==> src/rtl/fifo_chk_misr.sv <==
// Multiple-input signature register folding each valid read word.
// Used only when FIFO_CHK_MISR_EN is defined. Requires DATA_WIDTH >= 2.
module fifo_chk_misr #(
    parameter int DATA_WIDTH = 10
) (
    input  logic                  clk,
    input  logic                  rst_n,
    input  logic                  clr,
    input  logic                  en,
    input  logic [DATA_WIDTH-1:0] din,
    output logic [DATA_WIDTH-1:0] sig
);

    // Shift with a two-tap feedback, then XOR in the incoming word.
    always_ff @(posedge clk) begin
        if (!rst_n)   sig <= '0;
        else if (clr) sig <= '0;
        else if (en)  sig <= {sig[DATA_WIDTH-2:0], sig[DATA_WIDTH-1] ^ sig[DATA_WIDTH-2]} ^ din;
    end

endmodule

==> config.mk <==
export PLATFORM = ihp-sg13g2
export DESIGN_NAME = fifo_chk_misr
export DESIGN_NICKNAME = d
export VERILOG_FILES = /design/src/rtl/fifo_chk_misr.sv
export SDC_FILE = /design/constraint.sdc
export NUM_CORES = 1
export LEC_CHECK = 0
export ABC_CLOCK_PERIOD_IN_PS = 1340
export BUFFER_PORTS_ARGS = -buffer_cell sg13g2_buf_2
export CAP_MARGIN = 25
export CORE_AREA = 35 35 98 101
export DETAILED_ROUTE_END_ITERATION = 10
export DIE_AREA = 0 0 133 136
export GPL_TIMING_DRIVEN = 0
export HOLD_SLACK_MARGIN = 0.12
export PLACE_DENSITY_LB_ADDON = 0.25
export SLEW_MARGIN = 20
export SYNTH_ARGS = -nofsm -noshare
export SYNTH_HDL_FRONTEND = slang
export SYNTH_SLANG_ARGS = --single-unit
==> constraint.sdc <==
create_clock -name clk -period 1.34 [get_ports clk]
set_clock_uncertainty 0.15 [all_clocks]
set_input_delay 0.067 -clock clk [delete_from_list [all_inputs] [get_ports clk]]
set_output_delay 0.067 -clock clk [all_outputs]
set_load 0.02 [all_outputs]
==> flow_metrics.py, run 1 <==
metrics = {
    "status": {
        "outcome": "completed",
    },
    "setup_path": {
        "slowest_delay_ns": 0.36,
        "slowest_stage": "dlygate4sd3_1",
        "critPathRequiredTime_ns": 1.24,
        "crit_type": "input port to flip-flop",
        "cp-end-kind": "flip-flop",
        "cp.arrival_ns": 1.11,
        "startpoint_type": "input port",
        "rr_startpoint": "sig[8]",
        "crit_chain": "dlygate4sd3_1, buf_2, nor2b_1, and2_1, dlygate4sd3_1",
        "r2r_end": "sig[9]",
        "crit_fanout": 3,
        "r2r_cells": 4,
        "rrSetupSlack_ns": 0.19,
        "cp_common_cell": "dlygate4sd3_1",
    },
    "placed_design": {
        "gp_congestion": 0.5047,
        "hpwl_um": 1980,
        "io_buffers": 23,
        "dp_slack_ns": 0.4209,
    },
    "logic_synthesis": {
        "yosysWarnings": 1,
        "ys_ff_latch": 10,
        "syn-cell-area_um2": 956.2,
        "syn_inst": 56,
        "ys_types": 16,
        "postSynthAreaPerCell_um2": 17.07,
        "synth_top_flop_cell": "dfrbpq_1",
        "ys_seq_area_share_pct": 51.23,
    },
    "power": {
        "p_leak_uw": 0.1489,
        "power_uw": 633.6,
        "peakVddDrop_mv": 2.799,
        "powerDensity_mw_per_mm2": 404.6,
    },
    "clock_network": {
        "cts_setup_buffers": 0,
        "cts.clk_slew.worst_paths_ns": 0.06,
        "h-tree-depth": 1,
        "clockBufferDepth": 2,
        "tritoncts": "built",
        "insertion_delay_ns": 0.16,
        "cts_root_buffer": "buf_2",
        "cts_buffers": 3,
        "clock_sinks": 10,
    },
    "timing": {
        "post-route-period-util_pct": 89.89,
        "setup_viol": 0,
        "slew_headroom_pct": 93.56,
        "tns_ns": 0,
        "worst_slew_pin_slew_ns": 0.1614,
        "hold_violations": 0,
        "layout_min_cycle_time_ns": 1.205,
        "slew_viol_final": 0,
        "rsz0062_at_grt": "no",
        "drv_fanout": 0,
        "max_clock_freq_mhz": 830.2,
        "finalWorstSetupSlack_ns": 0.1355,
    },
    "finish": {
        "final_nets": 127,
        "drive_gt1_share_pct": 26.13,
        "area_growth_pct": 63.76,
        "reg_top3": "sig: 10 flops",
        "largest_register_ffs": 10,
        "largest-register": "sig",
        "seq_area_um2": 489.9,
        "fillers": 250,
        "multi_input_area_um2": 444.5,
        "n_antenna_cell": 0,
    },
    "drt": {
        "drt_first_pass_iters": 2,
        "detail-route-antenna-nets": 0,
        "wl_per_cell_um": 22.36,
        "drt_iter0_markers": 2,
        "vias": 500,
        "vias_per_cell": 4.505,
        "route.detailed.drc": 0,
        "routed_wl_um": 2482,
    },
    "hold_path": {
        "min_to": "sig[1]",
        "min_path_cells": 4,
        "worstHoldPathType": "input port to flip-flop",
        "min_from": "en",
    },
    "die": {
        "row_count": 16,
        "io_pins": 24,
        "core_mm2": 0.003803,
        "dieWidth_um": 133,
        "nWellTaps": 0,
        "start_util_pct": 25.14,
        "dieArea_mm2": 0.01809,
        "die_y_um": 136,
    },
    "global_route": {
        "grt_overflow_total": 0,
        "antenna_found_initial": 0,
        "grt_start_max_net_pins": 9,
        "grt_pass1_wl_um": 3600,
        "grt_usage_pct": 1.876,
        "first_global_vias": 561,
    },
    "job": {
        "drv_cap": 0,
    },
}
## synth_stat cells (2+ instances only)
cell type	instances	share of area, %
a21oi_1	5	4.7
dfrbpq_1	10	51
xnor2_1	2	3.0
nor3_1	4	3.8
nor2b_1	5	4.7
xor2_1	8	12
nor2_1	13	9.9
## timing repair
item | 4_1_cts | 5_1_grt
endpoints found under the hold margin | 10 | 0
gates resized for setup | 0 | 0
hold buffers | 18 | 0
## layer usage
metal / wire length [um] / up-vias / part of all wire, % / GRT usage, %
Metal1: - / 293 / - / -
Metal2: 1327 / 207 / 53 / 4.412
Metal3: 1155 / 0 / 47 / 3.225
Metal4: 0 / 0 / 0 / 0
Metal5: 0 / - / 0 / 0
## layout make-up
type / instances / area share [%]
clock buffer: 3 / 1.738
tie: 10 / 4.635
inverter: 1 / 0.3476
multi-input combinational: 43 / 28.39
buffer: 1 / 0.5794
sequential: 10 / 31.29
timing repair buffer: 43 / 33.02
## cells by family (layout without fill, tap and decap cells)
group	Yosys count	after routing	share of synthesized area (%)
buffers and inverters	2	48	1.518
AOI/OAI and AO/OA	5	5	4.744
xor gates and xnor gates	10	10	15.18
other	1	10	0.7590
DFF	10	10	51.23
and+or+nand+nor	28	28	26.57
## cell usage in the layout, fill, tap and decap left out
master,Yosys,layout
dfrbpq_1,10,10
nand2b_2,1,1
nand4_1,1,1
buf_2,1,27
nor2b_1,5,5
nor2_1,13,13
inv_1,1,1
and2_1,1,1
nor3_1,4,4
buf_1,0,2
tiehi,1,10
nor4_2,1,1
nand3b_1,1,1
xnor2_1,2,2
xor2_1,8,8
nand3_1,1,1
dlygate4sd3_1,0,18
a21oi_1,5,5
## where the power goes
part	internal, uW	switching (uW)	total (uW)
registers	415	6.56	422
clock network	44.6	62.3	107
logic	63.6	40.9	105
## how the worst max path moves through the flow
stage | from | end | slack (ns) | depth (start not counted)
floorplan | sig[8] | sig[0] | 0.50 | 3
global placement | clr | sig[0] | 0.51 | 4
detailed placement | clr | sig[0] | 0.42 | 5
CTS | din[7] | sig[7] | 0.14 | 6
global route | rst_n | sig[9] | 0.08 | 5
finish | rst_n | sig[9] | 0.14 | 5
## critical path: cells and delay by family
kind / cells / cell delay, ns
buffers and inverters: 3 / 0.79
AND/OR/NAND/NOR: 2 / 0.25
## metrics by stage
stage	hold WS, ns	area [um2]	util, %	instances
3_5_place_dp	0.09753	1245	32.73	90
2_1_floorplan	0.03696	1022	-	65
5_1_grt	0.1366	1566	41.17	111
4_1_cts	0.1207	1566	41.17	111
3_3_place_gp	0.1296	1230	32.35	88
6_report	0.1075	1566	41.17	111
Power figures use the tool's default switching activity.
==> run 2: changes to the inputs <==
--- a/config.mk
+++ b/config.mk
@@ -11,10 +11,9 @@
 export CORE_AREA = 35 35 98 101
 export DETAILED_ROUTE_END_ITERATION = 10
 export DIE_AREA = 0 0 133 136
-export GPL_TIMING_DRIVEN = 0
 export HOLD_SLACK_MARGIN = 0.12
 export PLACE_DENSITY_LB_ADDON = 0.25
-export SLEW_MARGIN = 20
+export SLEW_MARGIN = 0
 export SYNTH_ARGS = -nofsm -noshare
 export SYNTH_HDL_FRONTEND = slang
 export SYNTH_SLANG_ARGS = --single-unit
==> flow_metrics.py, run 2 (synthesis results as in run 1) <==
metrics = {
    "status": {
        "outcome": "completed",
    },
    "finish": {
        "fillers": 254,
        "final_util_pct": 39.79,
        "n_antenna_cell": 0,
        "largest-register": "sig",
        "largest_register_ffs": 10,
        "final_nets": 124,
        "area_growth_pct": 58.25,
        "reg_top3": "sig: 10 flops",
        "mostFrequentLayoutCells": "buf_2, dlygate4sd3_1, nor2_1",
        "final_common_cell": "buf_2",
        "drive_gt1_share_pct": 25.93,
    },
    "global_route": {
        "grt_pass1_wl_um": 3621,
        "grt_usage_pct": 1.932,
        "antenna_found_initial": 0,
        "first_global_vias": 567,
        "grt_start_max_net_pins": 9,
        "grt_overflow_total": 0,
    },
    "timing": {
        "hold_ws_ns": 0.1878,
        "tns_ns": 0,
        "max_clock_freq_mhz": 797.6,
        "layout_min_cycle_time_ns": 1.254,
        "drv_fanout": 0,
        "slew_viol_final": 0,
        "post-route-period-util_pct": 93.57,
        "setup_viol": 0,
        "worst_slew_pin_slew_ns": 0.1474,
        "hold_violations": 0,
        "slew_headroom_pct": 94.12,
        "rsz0062_at_grt": "no",
    },
    "clock_network": {
        "cts_root_buffer": "buf_2",
        "clockBufferDepth": 2,
        "h-tree-depth": 1,
        "cts_setup_buffers": 0,
        "cts_buffers": 3,
        "insertion_delay_ns": 0.16,
        "cts.clk_slew.worst_paths_ns": 0.06,
        "clock_sinks": 10,
        "tritoncts": "built",
    },
    "hold_path": {
        "worstHoldPathType": "flip-flop to flip-flop",
        "min_to": "sig[4]",
        "min_path_cells": 2,
        "min_from": "sig[4]",
    },
    "drt": {
        "vias_per_cell": 4.870,
        "wl_per_cell_um": 23.24,
        "drt_first_pass_iters": 3,
        "routed_wl_um": 2510,
        "vias": 526,
        "detail-route-antenna-nets": 0,
        "route.detailed.drc": 0,
        "drt_iter0_markers": 9,
    },
    "placed_design": {
        "io_buffers": 23,
        "hpwl_um": 2059,
        "gp_congestion": 0.5071,
    },
    "job": {
        "drv_cap": 0,
    },
    "power": {
        "powerDensity_mw_per_mm2": 416.7,
        "p_leak_uw": 0.1494,
        "peakVddDrop_mv": 3.857,
    },
    "setup_path": {
        "r2r_cells": 3,
        "rr_startpoint": "sig[8]",
        "cp-end-kind": "flip-flop",
        "crit_fanout": 3,
        "crit_type": "input port to flip-flop",
        "critPathRequiredTime_ns": 1.23,
        "cp.arrival_ns": 1.15,
        "r2r_end": "sig[0]",
        "startpoint_type": "input port",
        "rrSetupSlack_ns": 0.49,
    },
    "die": {
        "row_count": 16,
        "die_y_um": 136,
        "io_pins": 24,
        "core_mm2": 0.003803,
        "nWellTaps": 0,
        "dieWidth_um": 133,
        "start_util_pct": 25.14,
        "dieArea_mm2": 0.01809,
    },
}
## run 2: changes by cell type in the layout (fill, tap and decap cells not counted), sizes merged
cell | previous run | this run
dlygate4sd2 | 0 | 1
dlygate4sd3 | 18 | 14
## run 2: report_power, final
group / switching (uW) / internal [uW]
logic: 40.8 / 58.3
clock network: 64.6 / 44.7
registers: 6.84 / 415
## run 2: layer usage
metal,GRT usage (%),wire length [um],up-vias
Metal2,4.310,1269,238
Metal3,3.498,1233,2
Metal5,0,0,-
Metal1,-,-,286
Metal4,0,7,0
## run 2: per-stage QoR
step | total power (uW) | worst slack, ns | instance area (um2) | cells
5_1_grt | 652.9 | 0.04016 | 1513 | 108
4_1_cts | 636.2 | 0.02108 | 1515 | 108
6_report | 630.6 | 0.08621 | 1513 | 108
3_3_place_gp | 502.7 | 0.4894 | 1243 | 90
2_1_floorplan | 469.6 | 0.5040 | 1022 | 65
3_5_place_dp | 502.9 | 0.4564 | 1243 | 90
## run 2: cell type report
type                            instances  area, um2  area share, %
Clock buffer                            3      27.22          1.799
Inverter                                1      5.443         0.3597
Multi-Input combinational cell         43      444.5          29.38
Sequential cell                        10      489.9          32.37
Tie cell                               10      72.58          4.796
Timing Repair Buffer                   41      473.6          31.29
## run 2: worst max-delay path, cell delays in order
cell	delay, ns
dlygate4sd3_1	0.34
buf_2	0.08
nor2b_1	0.09
dlygate4sd3_1	0.39
nand4_1	0.12
nand3b_1	0.06
## run 2: how the worst max path moves through the flow
stage	start	end	slack, ns	cells after the start
2_1_floorplan	sig[8]	sig[0]	0.50	3
3_3_place_gp	en	sig[0]	0.49	5
3_5_place_dp	en	sig[0]	0.46	5
4_1_cts	rst_n	sig[0]	0.02	6
6_report	rst_n	sig[0]	0.09	6
5_1_grt	rst_n	sig[1]	0.04	6
## run 2: repair_timing
action	in CTS	in global routing
hold buffers	15	0
gates resized for setup	0	1
endpoints found under the hold margin	10	0
endpoints found under the setup margin	0	1
==> run 3: changes to the inputs <==
--- a/config.mk
+++ b/config.mk
@@ -13,7 +13,8 @@
 export DIE_AREA = 0 0 133 136
 export HOLD_SLACK_MARGIN = 0.12
 export PLACE_DENSITY_LB_ADDON = 0.25
-export SLEW_MARGIN = 0
+export RECOVER_POWER = 25
+export SLEW_MARGIN = 20
 export SYNTH_ARGS = -nofsm -noshare
 export SYNTH_HDL_FRONTEND = slang
 export SYNTH_SLANG_ARGS = --single-unit
==> flow_metrics.py, run 3 (synthesis results as in run 1) <==
metrics = {
    "drt": {
        "routed_wl_um": 2496,
        "vias_per_cell": 4.704,
        "detail-route-antenna-nets": 0,
        "drt_iter0_markers": 8,
        "wl_metal4_um": 0,
        "route.detailed.drc": 0,
        "wl_per_cell_um": 23.11,
        "wl_metal2_um": 1271,
        "drt_first_pass_iters": 3,
        "wl_metal3_um": 1225,
        "vias": 508,
    },
    "timing": {
        "drv_fanout": 0,
        "setup_viol": 0,
        "tns_ns": 0,
        "slew_viol_final": 0,
        "worst_slew_pin_slew_ns": 0.1462,
        "post-route-period-util_pct": 93.38,
        "rsz0062_at_grt": "no",
        "layout_min_cycle_time_ns": 1.251,
        "hold_violations": 0,
        "max_clock_freq_mhz": 799.2,
        "slew_headroom_pct": 94.17,
    },
    "power": {
        "switching_share_pct": 17.95,
        "switching_power_uw": 113.1,
        "p_leak_uw": 0.1494,
        "intPower_uw": 517.0,
        "power_frac_comb_pct": 15.5,
        "peakVddDrop_mv": 3.849,
        "seqPwrFrac_pct": 66.9,
        "powerDensity_mw_per_mm2": 419.0,
        "p_clk_share_pct": 17.5,
    },
    "die": {
        "start_util_pct": 25.14,
        "dieWidth_um": 133,
        "row_count": 16,
        "die_y_um": 136,
        "nWellTaps": 0,
        "core_mm2": 0.003803,
        "io_pins": 24,
        "dieArea_mm2": 0.01809,
    },
    "finish": {
        "stdcell_count": 108,
        "drive_gt1_share_pct": 21.30,
        "final_common_cell": "buf_2",
        "n_antenna_cell": 0,
        "largest-register": "sig",
        "final_nets": 124,
        "mostFrequentLayoutCells": "buf_2, dlygate4sd3_1, nor2_1",
        "area_growth_pct": 57.31,
        "final_util_pct": 39.55,
        "largest_register_ffs": 10,
        "reg_top3": "sig: 10 flops",
    },
    "placed_design": {
        "gp_congestion": 0.5071,
        "hpwl_um": 2059,
        "io_buffers": 23,
        "dp.cells": 90,
    },
    "global_route": {
        "metal4_usage_pct": 0,
        "first_global_vias": 567,
        "antenna_found_initial": 0,
        "grt_start_max_net_pins": 9,
        "grtUsagemetal3_pct": 3.498,
        "grt.metal2_usage_pct": 4.310,
        "grt_overflow_total": 0,
        "top_usage_layer": "Metal2",
        "grt_pass1_wl_um": 3621,
        "grt_usage_pct": 1.932,
    },
    "hold_path": {
        "min_to": "sig[4]",
        "min_from": "sig[4]",
        "min_path_cells": 2,
        "worstHoldPathType": "flip-flop to flip-flop",
    },
    "setup_path": {
        "r2r_end": "sig[0]",
        "rr_startpoint": "sig[8]",
        "cp.arrival_ns": 1.15,
        "cpLargestDelayFamily": "buffers and inverters",
        "critPathRequiredTime_ns": 1.24,
        "rrSetupSlack_ns": 0.49,
        "path_buf_inv": 3,
        "cp_common_cell": "dlygate4sd3_1",
        "cp-end-kind": "flip-flop",
        "crit_fanout": 3,
        "crit_chain": "dlygate4sd3_1, buf_2, nor2b_1, dlygate4sd3_1, nand4_1, nand3b_1",
        "slowest_stage": "dlygate4sd3_1",
        "startpoint_type": "input port",
        "crit_type": "input port to flip-flop",
        "slowest_delay_ns": 0.39,
        "r2r_cells": 3,
    },
    "clock_network": {
        "cts_root_buffer": "buf_2",
        "clock_sinks": 10,
        "insertion_delay_ns": 0.16,
        "clockBufferDepth": 2,
        "cts_setup_buffers": 0,
        "cts.clk_slew.worst_paths_ns": 0.06,
        "cts_buffers": 3,
        "tritoncts": "built",
        "h-tree-depth": 1,
    },
    "status": {
        "outcome": "completed",
    },
    "job": {
        "drv_cap": 0,
    },
}
run 3: cell type report:
class	instances	area, um2
inverter	1	5.443
timing repair buffer	41	464.5
sequential	10	489.9
fill	256	2299
multi-input combinational	43	444.5
tie	10	72.58
clock buffer	3	27.22
run 3: per-stage QoR:
step / hold WS (ns) / power (uW) / worst slack (ns) / instance area, um2
5_1_grt: 0.2168 / 651.6 / 0.04016 / 1504
3_5_place_dp: 0.1369 / 502.9 / 0.4564 / 1243
2_1_floorplan: 0.03696 / 469.6 / 0.5040 / 1022
3_3_place_gp: 0.1308 / 502.7 / 0.4894 / 1243
4_1_cts: 0.1901 / 636.2 / 0.02108 / 1515
6_report: 0.1854 / 630.3 / 0.08875 / 1504
run 3: worst max-delay path by stage:
stage               startpoint  cells after the start  slack [ns]  endpoint
finish                   rst_n                      6        0.09    sig[0]
global route             rst_n                      6        0.04    sig[1]
CTS                      rst_n                      6        0.02    sig[0]
detailed placement          en                      5        0.46    sig[0]
global placement            en                      5        0.49    sig[0]
floorplan               sig[8]                      3        0.50    sig[0]
run 3: routing by layer:
layer / part of all wire (%) / vias up
Metal2: 51 / 222
Metal1: - / 286
Metal4: 0 / 0
Metal3: 49 / 0
Metal5: 0 / -
run 3: tightest hold or removal path: stages, from the launching register on:
cell and delay [ns]:
dfrbpq_1 0.21, nor2_1 0.06, nor3_1 0.04
run 3: power by group through the flow:
stage	combinational, uW	sequential, uW	clock (uW)
floorplan	34.9	435	0
detailed placement	73.5	429	0
finish	97.8	422	111
global route	107	422	122
CTS	101	422	114
global placement	73.6	429	0
run 3: repair_timing:
item,in CTS,in global routing
setup endpoints to repair,0,1
hold buffers,15,0
gates resized for setup,0,1
endpoints found under the hold margin,10,0
